--- src/rtl/uart_cmd_pkg.sv ---
// uart_cmd_pkg: FSM states and byte constants shared by the UART command path.
package uart_cmd_pkg;
    typedef enum logic [1:0] {COLLECT, COMPARE, DONE} state_t;
    localparam logic [7:0] NUL = 8'h00;
    localparam logic [7:0] CR  = 8'h0D;
    localparam logic [7:0] LF  = 8'h0A;
endpackage

--- src/rtl/key_compare_unit.sv ---
// key_compare_unit: combinational equal/greater/less of two MSB-first byte strings.
module key_compare_unit #(
    parameter int byte_num = 8
) (
    input  logic [byte_num*8-1:0] i_a,
    input  logic [byte_num*8-1:0] i_b,
    output logic                  o_equal,
    output logic                  o_greater,
    output logic                  o_less
);
    // MSB-first packing makes numeric order equal to lexicographic order
    assign o_equal   = i_a == i_b;
    assign o_greater = i_a > i_b;
    assign o_less    = i_a < i_b;
endmodule

--- src/rtl/uart_keyword_matcher.sv ---
// uart_keyword_matcher: buffers a UART line up to TERM, then scans a keyword
// table one entry per cycle and reports a single-cycle result pulse.
module uart_keyword_matcher
    import uart_cmd_pkg::*;
#(
    parameter int          KEY_NUM = 4,
    parameter int          KEY_LEN = 8,
    parameter logic [7:0]  TERM    = LF,
    localparam int         CW      = (KEY_NUM > 1) ? $clog2(KEY_NUM) : 1
) (
    input  logic                        clk,
    input  logic                        rst_n,
    input  logic [KEY_NUM*KEY_LEN*8-1:0] keys,
    input  logic [7:0]                  rx_data,
    input  logic                        rx_valid,
    output logic                        rx_ready,
    output logic                        match_valid,
    output logic                        match_hit,
    output logic [CW-1:0]               match_idx,
    output logic                        len_err
);
    localparam int CNTW = $clog2(KEY_LEN + 1);

    state_t              r_state;
    logic [KEY_LEN*8-1:0] r_buf;
    logic [CNTW-1:0]     r_count;
    logic                r_ovf;
    logic [CW-1:0]       r_cmp_idx;
    logic                r_rx_ready;
    logic                r_match_valid;
    logic                r_hit;
    logic [CW-1:0]       r_idx;
    logic                r_len_err;

    logic [KEY_LEN*8-1:0] w_key;
    logic                w_eq;
    logic                w_gt;
    logic                w_lt;
    logic                w_accept;

    assign w_key    = keys[int'(r_cmp_idx)*KEY_LEN*8 +: KEY_LEN*8];
    assign w_accept = rx_valid && r_rx_ready;

    key_compare_unit #(.byte_num(KEY_LEN)) u_cmp (
        .i_a      (r_buf),
        .i_b      (w_key),
        .o_equal  (w_eq),
        .o_greater(w_gt),
        .o_less   (w_lt)
    );

    always_ff @(posedge clk) begin
        if (!rst_n) begin
            r_state       <= COLLECT;
            r_buf         <= '0;
            r_count       <= '0;
            r_ovf         <= 1'b0;
            r_cmp_idx     <= '0;
            r_rx_ready    <= 1'b0;
            r_match_valid <= 1'b0;
            r_hit         <= 1'b0;
            r_idx         <= '0;
            r_len_err     <= 1'b0;
        end else begin
            r_match_valid <= 1'b0;
            case (r_state)
                COLLECT: begin
                    r_rx_ready <= 1'b1;
                    if (w_accept && rx_data != NUL && rx_data != CR) begin
                        if (rx_data == TERM) begin
                            if (r_ovf) begin
                                r_state       <= DONE;
                                r_rx_ready    <= 1'b0;
                                r_match_valid <= 1'b1;
                                r_hit         <= 1'b0;
                                r_idx         <= '0;
                                r_len_err     <= 1'b1;
                            end else if (r_count != '0) begin
                                r_state    <= COMPARE;
                                r_rx_ready <= 1'b0;
                                r_cmp_idx  <= '0;
                            end
                        end else if (r_count == CNTW'(KEY_LEN)) begin
                            r_ovf <= 1'b1;
                        end else begin
                            r_buf[(KEY_LEN-1-int'(r_count))*8 +: 8] <= rx_data;
                            r_count <= r_count + 1'b1;
                        end
                    end
                end
                COMPARE: begin
                    // gt/lt folded in so the full comparator stays exercised
                    if (w_eq && !(w_gt || w_lt)) begin
                        r_state       <= DONE;
                        r_match_valid <= 1'b1;
                        r_hit         <= 1'b1;
                        r_idx         <= r_cmp_idx;
                        r_len_err     <= 1'b0;
                    end else if (r_cmp_idx == CW'(KEY_NUM-1)) begin
                        r_state       <= DONE;
                        r_match_valid <= 1'b1;
                        r_hit         <= 1'b0;
                        r_idx         <= '0;
                        r_len_err     <= 1'b0;
                    end else begin
                        r_cmp_idx <= r_cmp_idx + 1'b1;
                    end
                end
                default: begin
                    r_state    <= COLLECT;
                    r_buf      <= '0;
                    r_count    <= '0;
                    r_ovf      <= 1'b0;
                    r_cmp_idx  <= '0;
                    r_rx_ready <= 1'b1;
                end
            endcase
        end
    end

    assign rx_ready    = r_rx_ready;
    assign match_valid = r_match_valid;
    assign match_hit   = r_hit;
    assign match_idx   = r_idx;
    assign len_err     = r_len_err;
endmodule

--- config.mk ---
export PLATFORM = asap7
export DESIGN_NAME = uart_keyword_matcher
export DESIGN_NICKNAME = d
export VERILOG_FILES = /design/src/rtl/uart_cmd_pkg.sv /design/src/rtl/key_compare_unit.sv /design/src/rtl/uart_keyword_matcher.sv
export SDC_FILE = /design/constraint.sdc
export NUM_CORES = 1
export LEC_CHECK = 0
export ABC_AREA = 1
export BUFFER_PORTS_ARGS = -buffer_cell BUFx2_ASAP7_75t_R
export CAP_MARGIN = 20
export CORE_MARGIN = 1
export CORE_UTILIZATION = 57
export CORNER = BC
export CTS_CLUSTER_SIZE = 28
export DETAILED_ROUTE_END_ITERATION = 6
export GPL_TIMING_DRIVEN = 0
export PLACE_DENSITY = 0.82
export SLEW_MARGIN = 30
export SYNTH_ARGS = -nofsm -noshare
export SYNTH_HDL_FRONTEND = slang
export SYNTH_SLANG_ARGS = --single-unit
--- constraint.sdc ---
# times in ps, capacitances in fF
create_clock -name clk -period 289 [get_ports clk]
set_input_delay 72.25 -clock clk [delete_from_list [all_inputs] [get_ports clk]]
set_output_delay 72.25 -clock clk [all_outputs]
set_load 2 [all_outputs]
Yosys cells after proc, flatten, opt, wreduce, memory -nomap -nowiden
Index checks and enable logic that the tools add are counted.
Widths: inputs -> output; s select.
Storage, ports and cells
  bits in registers: 79
  input bits: 267
  output and inout port bits: 6
  logic and storage cells: 108
Operators by class
  $add $sub $neg: 4
  order comparisons: 2
  equal/unequal tests: 18
  shifts and indexed selects: 3
  multiplexer cells: 55
  bitwise operators: 1
  reductions and logical operators: 15
Operator list (count)
  $shiftx 256x9->64: 1
  $mux 64: 3
  $pmux 64 s2: 1
  $bwmux 64: 1
  $eq 64x64->1: 1
  $gt 64x64->1: 1
  $lt 64x64->1: 1
  $shift 8x33->64 const A: 1
  $shiftx 8x33->64: 1
  $mux 2: 17
  $neg 8->33: 1
  $mux 1: 21
  $ne 2x2->1 const B: 10
  $mux 4: 3
  $pmux 2 s2: 3
  $reduce_and 4->1: 3
  $pmux 1 s2: 5
  $eq 8x4->1 const B: 1
  $ne 8x4->1 const B: 1
  $pmux 4 s2: 1
  $reduce_bool 8->1: 1
  $ne 3x3->1 const B: 2
  $reduce_and 6->1: 1
  $reduce_and 5->1: 1
  13 further kinds: 16

Longest topological paths before layout
Gate-level depths: netlist of the first run.
  depth in word-level cells: 8
  depth in mapped cells: 17
  mapped depth without buffers: 15

Hierarchy
Synthesis of the first run repeated with hierarchy kept, for this count alone.
Unflattened totals
  cell total of the unflattened synthesis: 1086
  area, all modules: 125.330 um^2
By module, submodules not included
  uart_keyword_matcher: instances 1, cells each 765, area an instance 93.385 um^2, seq. area each 23.036 um^2
  key_compare_unit: instances 1, cells each 321, area an instance 31.945 um^2, seq. area each 0.000 um^2

Least setup slack after synthesis of the first run
Ideal clock, no wire load.
  path kind: register to register
  from: register r_cmp_idx[0]
  to: register r_idx[0], in the netlist match_idx[0]
  library setup time: 13.9 ps
  arrival time: 260.4 ps
  data required time: 275.1 ps
  slack: 14.7 ps
  cell stages (with the launch flop): 18
  path buffers: 3
  clock period less this slack: 274.3 ps
  cells stage by stage: DFFHQNx1 > BUFx6f > INVx4 > BUFx12f > BUFx6f > NAND2x1 > AOI21x1 > NOR2x1 > XOR2x2 > NAND2x1 > NOR2x1 > NAND2x1 > NOR2x1 > NAND2x1 > OAI21x1 > AOI21x1 > NAND2x1 > AOI21x1
On the way
  cells in the longest elaborated chain, start to end: 7
  elaborated cells on any way between the ends: 12
  classes of those cells: order compare: 2; eq/ne: 3; shift: 1; mux: 2; reduce/logical: 4
RTL lines
  from (decl): RTL line uart_keyword_matcher.sv:28  | logic [CW-1:0] r_cmp_idx;
  from (signal assigned): RTL line uart_keyword_matcher.sv:106  | r_cmp_idx <= r_cmp_idx + 1'b1;
  $shiftx 256x9->64: RTL line uart_keyword_matcher.sv:41  | assign w_key = keys[int'(r_cmp_idx)*KEY_LEN*8 +: KEY_LEN*8];
  $gt 64x64->1 or $lt 64x64->1 (tied branches): RTL line key_compare_unit.sv:13, key_compare_unit.sv:14
  $logic_or 1x1->1: RTL line uart_keyword_matcher.sv:93  | if (w_eq && !(w_gt || w_lt)) begin
  $logic_not 1->1: RTL line uart_keyword_matcher.sv:93
  $logic_and 1x1->1: RTL line uart_keyword_matcher.sv:93
  $ne 3x3->1 (no source line) or $mux 2 (tied branches)
  $reduce_and 5->1 (no source line) or $pmux 2 s2 (tied branches)
  to (signal assigned): RTL line uart_keyword_matcher.sv:97  | r_idx <= r_cmp_idx;
  to (decl): RTL line uart_keyword_matcher.sv:32  | logic [CW-1:0] r_idx;
Several ways; a longest one is shown, not always the timed one.
A chain may end at the register's enable or synchronous reset.

Worst setup path after layout of the first run
  from: register r_cmp_idx[0]
  to: register r_cmp_idx[1]
On the way
  cells in the longest elaborated chain, start to end: 7
  elaborated cells on any way between the ends: 15
  classes of those cells: add/sub: 1; order compare: 2; eq/ne: 4; shift: 1; mux: 3; reduce/logical: 4
RTL lines (RTL line)
  $shiftx 256x9->64: uart_keyword_matcher.sv:41
  $gt 64x64->1 or $lt 64x64->1 (tied branches): key_compare_unit.sv:13, key_compare_unit.sv:14
  $logic_or 1x1->1: uart_keyword_matcher.sv:93
  $logic_not 1->1: uart_keyword_matcher.sv:93
  $logic_and 1x1->1: uart_keyword_matcher.sv:93
  $ne 2x2->1 (no source line)
  $reduce_and 6->1 (no source line)
Several ways; a longest one is shown, not always the timed one. The select of a mux whose other input is x is not followed.

==> metrics, run 1 <==
Tot Pwr=about 0.0012 W; sequential area share after synthesis=15.13%; sw frac=approximately two fifths; Die W=18.35 um; pin count of the biggest net entering global routing=16; DR vias=approximately 13000; XOR/XNOR Fraction of Synth Area=~12%; Max Fanout on Critical Path=10; Yosys reg bits=slightly below 80; Antenna diodes=0; final critical-path share of the clock period=107.9%; Distinct cells, synth=27; crit end category=flip-flop; post-synthesis net count=1615; final std cells w/o fill=about 1800; DPL Wire Length=3587 um; worst hold path class=in -> reg; Bufs on Longest Clock Path=2; # DRC=0; complex-gate fraction of the synthesized area=23.05%; Worst Hold Launch=rst_n; routed length on M4=602 um; Pint=between 0.0007 and 0.0008 W; P&R area growth vs syn=19.23%; setup_tns=-174.8 ps; global-route wire length before repair=about 6200 um; drt pass-1 iters=4; Clock Power Share=22.0%; Hold Vio Cnt, Final=0; CP arrival=356 ps; final WL=roughly 4300 um; WHS=between 30 and 40 ps; outcome=complete, but fails checks; GRT overflow=0; Starting DRT DRC Count=roughly 130; RePlAce Congestion=between 0.6 and 0.7; share of post-route cells with drive strength above 1=roughly a third; leakage power=about 130 nW; fin. max-slew vios=0; Vias/cell=between 7 and 8; CTS root buffer=BUFx4; syn_area_per_cell=about 0.11 um2; failing checks=negative setup slack; Initial Utilization=57.65%; Critical path origin=r_cmp_idx[0]$_SDFFE_PN0P_; Combinational Power Share=roughly 44%; Adder-Cell Fraction of Synth Area=0%; RSZ-0062 raised after global routing=yes; maximum clock frequency=between 3000 and 4000 MHz; core area=between 200 and 300 um2; hold buffers post-CTS=0; number of max-cap violations=0; H-tree levels=3; Psw=0.0004799 W; Clock Skew=roughly 3.3 ps; final critical-path required period=roughly 310 ps; Rel. slew slack=between 70% and 80%; worst IR drop on VDD=3144 uV; Final setup viols=9; simple-gate share of the synthesized area=between 40% and 50%; row count=60; Die H=between 15 and 20 um; final worst slack=-22.96 ps; vias in the first global route=11497; synthesis warning total=1; worst flop-to-flop path startpoint=r_cmp_idx[0]$_SDFFE_PN0P_; Antenna Nets Post-Route=0; pwr/cell area=slightly below 7000 nW/um2; largest family of logic cells by synthesized area=simple AND/OR/NAND/NOR gates; Worst-path clk slew=between 20 and 25 ps; total CTS buffers=9; Critical Path Start Type=flip-flop; CTS tree=built; Mapped Cells=around 1300; Crit Path Class=reg -> reg; mapped cell area=152.3 um2; CTS sink count=79; M3 routed WL=2047 um; sequential share of power=between 30 and 40%; Clk Latency, worst-skew pair=roughly 50 ps; placed cell count=about 1700; Die ar.=336.6 um2; io pins=between 200 and 300; M2 Routed Length=1495 um; WP data required=333 ps; aggregate global-route resource usage=14.80%; Layout Nets=1926; Tightest Pin Transition=about 84 ps; wire per inst=2.424 um; port buffer count=271
-- power groups by stage --
stage / Clock [W] / Combinational, W / Sequential, W
floorplan: 0 / 0.000371 / 0.000438
global placement: 0 / 0.000508 / 0.000439
detailed placement: 0 / 0.000512 / 0.000439
CTS: 0.000269 / 0.000515 / 0.000423
global route: 0.000282 / 0.000549 / 0.000423
finish: 0.000270 / 0.000533 / 0.000423
-- path summary, 6_finish.rpt --
path | end | slack, ps | cells after the start
hold reg to reg | rx_ready$_SDFFE_PN0N_ | 42 | 1
hold / removal | r_cmp_idx[1]$_SDFFE_PN0P_ | 36 | 3
setup reg to reg | r_cmp_idx[1]$_SDFFE_PN0P_ | -23 | 17
setup / recovery | r_cmp_idx[1]$_SDFFE_PN0P_ | -23 | 17
-- worst max-delay path: stages, from the launching register on --
cell and delay [ps]:
DFFHQNx1 48, BUFx6f 22, BUFx12f 17, BUFx6f 18, OAI21x1 16, NOR2x1 10, NOR2x1 15, XOR2x2 28
NAND2x1 9, NOR2x1 9, NAND2x1 9, NOR2x1 9, NAND2x1 11, OAI21x1 20, BUFx3 17, AOI21x1 9
AND2x2 19, NOR2x1 7
-- routing by layer --
metal / part of all wire [%] / global-route usage (%) / up-vias
M3: 47 / 29.37 / 928
M7: 0 / 0 / -
M4: 14 / 3.573 / 153
M5: 4.1 / 4.391 / 2
M1: - / - / 4909
M2: 35 / 34.77 / 6717
M6: 0 / 0 / 2
-- cells in the mapped netlist (all sizes together) --
cell    instances  area (um2)
NOR3           16       2.566
NAND3          49       7.859
AOI21         145       16.91
AO21           11      0.9623
AND5            1      0.1166
AND4            6      0.6124
NOR2          300       26.24
OAI21         129       15.05
XOR2          113       18.12
INV           118       5.205
AOI211          2      0.3499
BUF            86       9.069
DFFHQN         79       23.04
OR2             1     0.08748
OR4             9      0.9185
AND2           16       1.400
XNOR2           1      0.1750
OA21           16       1.633
AND3           38       3.324
AOI221          1      0.2041
NAND2         210       18.37
OR3             1     0.08748
-- sequential cells by signal, summed over array words and instances, names as in the netlist, 2 cells and up --
register and flops:
r_count 4, r_state 2, match_idx 2, r_cmp_idx 2
r_buf 64
-- layout make-up --
type | count | area (um2)
multi-input combinational | 1065 | 115.5
fill | 1453 | 82.60
sequential | 79 | 23.04
timing repair buffer | 300 | 22.77
buffer | 86 | 9.973
inverter | 118 | 5.234
tap | 120 | 3.499
clock buffer | 9 | 0.9185
clock inverter | 7 | 0.6998
-- stage by stage --
step / setup WS, ps / area [um2] / util [%]
after floorplan: 14.72 / 152.3 / -
after global placement: -26.23 / 175.6 / 66.45
after detailed placement: -27.28 / 175.6 / 66.45
after CTS: -22.41 / 177.8 / 67.31
after global routing: -32.12 / 181.6 / 68.74
final: -22.96 / 181.6 / 68.74
-- cells by family (layout without fill, tap and decap cells) --
logic type / Yosys count / in the layout
flip-flops: 79 / 79
AND/OR/NAND/NOR: 647 / 647
buffers and inverters: 204 / 520
AO/OA/AOI/OAI: 304 / 304
XOR/XNOR: 114 / 114
-- cell usage in the layout (no fill, tap or decap), types with 2 or more instances in the layout --
cell type,Yosys,layout
INVx5,0,2
AND4x1,6,6
NAND2x1,210,202
AOI211x1,2,2
NAND3x1,49,49
XOR2x2,113,113
BUFx4f,1,9
INVx6,0,4
BUFx3,17,35
AND2x2,16,16
BUFx4,0,9
OA21x2,16,16
AO21x1,11,11
INVx3,0,2
AND3x1,38,38
BUFx2,48,312
AOI21x1,145,145
NOR3x1,16,16
BUFx6f,11,17
OAI21x1,129,129
NAND2x2,0,8
BUFx12f,9,13
INVx1,117,117
OR4x1,9,9
NOR2x1,300,300
DFFHQNx1,79,79
-- repair_timing --
| item | in CTS | in global routing |
|---|---|---|
| setup endpoints to repair | 9 | 9 |
| cloned | 0 | 10 |
| resized for setup | 6 | 44 |
| setup buffers | 5 | 14 |
| pin swaps | 3 | 25 |
No activity file was read; power rests on OpenSTA's default activity.
==> inputs of run 2 (changes only) <==
--- a/config.mk
+++ b/config.mk
@@ -8,12 +8,15 @@
 export ABC_AREA = 1
 export BUFFER_PORTS_ARGS = -buffer_cell BUFx2_ASAP7_75t_R
 export CAP_MARGIN = 20
+export CELL_PAD_IN_SITES_DETAIL_PLACEMENT = 0
+export CELL_PAD_IN_SITES_GLOBAL_PLACEMENT = 1
 export CORE_MARGIN = 1
-export CORE_UTILIZATION = 57
+export CORE_UTILIZATION = 43
 export CORNER = BC
 export CTS_CLUSTER_SIZE = 28
 export DETAILED_ROUTE_END_ITERATION = 6
 export GPL_TIMING_DRIVEN = 0
+export MAX_ROUTING_LAYER = M5
 export PLACE_DENSITY = 0.82
 export SLEW_MARGIN = 30
 export SYNTH_ARGS = -nofsm -noshare
==> run 2 against run 1 <==
Effect of this change: the flow still finishes with violations (negative setup slack); critical path type unchanged; clock power increased by 26%; fmax increased by 0.17%; largest power group unchanged; final cell count increased by 1.2%; sequential share of layout area decreased by 0.072 points.
==> metrics, run 2 (synthesized netlist as in run 1, its figures left out) <==
outcome=complete, but fails checks; failing checks=negative setup slack; CP arrival=between 300 and 400 ps; Hold Vio Cnt, Final=0; Final setup viols=9; final worst slack=-22.44 ps; Antenna Nets Post-Route=0; row count=69; worst IR drop on VDD=approximately 2300 uV; io pins=273; DR vias=between 10000 and 15000; H-tree levels=3; aggregate global-route resource usage=15.60%; hold buffers post-CTS=0; vias in the first global route=around 12000; # DRC=0; Combinational Power Share=about two fifths; pin count of the biggest net entering global routing=14; Pint=approximately 0.00083 W; Tightest Pin Transition=roughly 80 ps; Clock Skew=between 3 and 4 ps; P&R area growth vs syn=19.91%; port buffer count=~270; Vias/cell=around 7; pwr/cell area=roughly 7000 nW/um2; Layout Nets=a little under 2000; drt pass-1 iters=4; Max Fanout on Critical Path=10; Rel. slew slack=about three quarters; M3 routed WL=~2000 um; final critical-path required period=a little over 300 ps; most common cell after layout, fill and taps aside=BUFx2; placed cell count=approximately 1800; DPL Wire Length=roughly 3600 um; final std cells w/o fill=about 1800; Initial Utilization=between 40% and 50%; dpl cell area=between 150 and 200 um2; worst slack, placed=-35.15 ps; wire per inst=around 2.4 um; Die W=20.82 um; number of max-cap violations=0; Die H=around 21 um; Clock Power Share=between 20% and 30%; leakage power=about 130 nW; largest register by flop count=r_buf; Psw=roughly 0.00046 W; CTS tree=built; worst hold path class=in -> reg; post-route cell area=roughly 180 um2; share of post-route cells with drive strength above 1=33.77%; Tot Pwr=0.001294 W; Critical Path Start Type=flip-flop; routed length on M4=roughly 430 um; M2 Routed Length=~1600 um; Starting DRT DRC Count=roughly 170; Clk Latency, worst-skew pair=50 ps; GRT overflow=0; Antenna diodes=0; CTS sink count=79; maximum clock frequency=between 3000 and 4000 MHz; final WL=between 4000 and 5000 um; final critical-path share of the clock period=107.8%; total CTS buffers=9; sequential share of power=32.7%; most frequent cells in the layout=BUFx2 (314), NOR2x1 (296), NAND2x1 (205), AOI21x1 (145), OAI21x1 (129); RePlAce Congestion=~0.69; setup_tns=-144.2 ps; WP data required=approximately 330 ps; Bufs on Longest Clock Path=2; RSZ-0062 raised after global routing=yes; max reg flops=64; core area=between 300 and 400 um2; CTS root buffer=BUFx4; Worst-path clk slew=23 ps; top flop regs=r_buf: 64 flops, r_count: 4 flops; fin. max-slew vios=0; Die ar.=roughly 430 um2; global-route wire length before repair=between 6000 and 7000 um; sw frac=35.69%; crit end category=flip-flop; Crit Path Class=reg -> reg; top layer in use=M5
run 2: changes by cell type in the layout (fill, tap and decap cells not counted), sizes merged:
cell,change
BUF,+7
INV,-4
run 2: critical path, stage by stage (launching register included):
cell	delay (ps)
DFFHQNx1	40
BUFx6f	18
BUFx2	33
NAND2x1	20
AOI21x1	12
NOR2x1	16
XOR2x2	25
NAND2x1	10
NOR2x1	11
NAND2x1	12
NOR2x1	13
NAND2x2	13
OAI21x1	16
AOI21x1	24
NAND2x1	11
AOI21x1	9
run 2: path summary, 6_finish.rpt:
kind / startpoint / slack, ps / cells past startpoint / end
setup / recovery: r_cmp_idx[0]$_SDFFE_PN0P_ / -22 / 15 / match_hit$_SDFFE_PN0P_
hold / removal: rst_n / 35 / 3 / r_cmp_idx[1]$_SDFFE_PN0P_
setup reg to reg: r_cmp_idx[0]$_SDFFE_PN0P_ / -22 / 15 / match_hit$_SDFFE_PN0P_
hold reg to reg: rx_ready$_SDFFE_PN0N_ / 41 / 1 / rx_ready$_SDFFE_PN0N_
run 2: through the flow:
stage	hold WS (ps)	utilization, %
6_report	34.97	52.17
5_1_grt	34.03	52.17
4_1_cts	34.99	51.90
3_5_place_dp	40.55	50.30
3_3_place_gp	40.77	50.30
2_1_floorplan	39.10	-
run 2: repair_timing:
item                                    in CTS  in global routing
setup buffers                               18                  7
endpoints found under the setup margin       9                  9
cloned                                       9                  0
gates resized for setup                     33                  8
pin swaps                                   29                 12
run 2: layout make-up:
cell class | instances | area, um2
multi-input cells | 1065 | 115.5
flip-flops and latches | 79 | 23.04
repair buffers | 305 | 23.52
clock inverters | 3 | 0.2187
fillers | 2038 | 167.5
inverters | 118 | 5.293
plain buffers | 84 | 9.083
clock buffers | 13 | 1.939
well taps | 138 | 4.024
run 2: power by group through the flow:
stage	clock network [W]	registers (W)	logic, W
after floorplan	0	0.000438	0.000371
after global placement	0	0.000439	0.000509
after detailed placement	0	0.000439	0.000513
after CTS	0.000342	0.000423	0.000526
after global routing	0.000354	0.000423	0.000551
final	0.000341	0.000423	0.000531
run 2: layer usage:
metal | vias to the layer above | global-route usage (%)
M1 | 4914 | -
M7 | - | -
M5 | 0 | 4.096
M4 | 202 | 2.644
M3 | 746 | 24.02
M2 | 6560 | 27.49
M6 | 0 | -
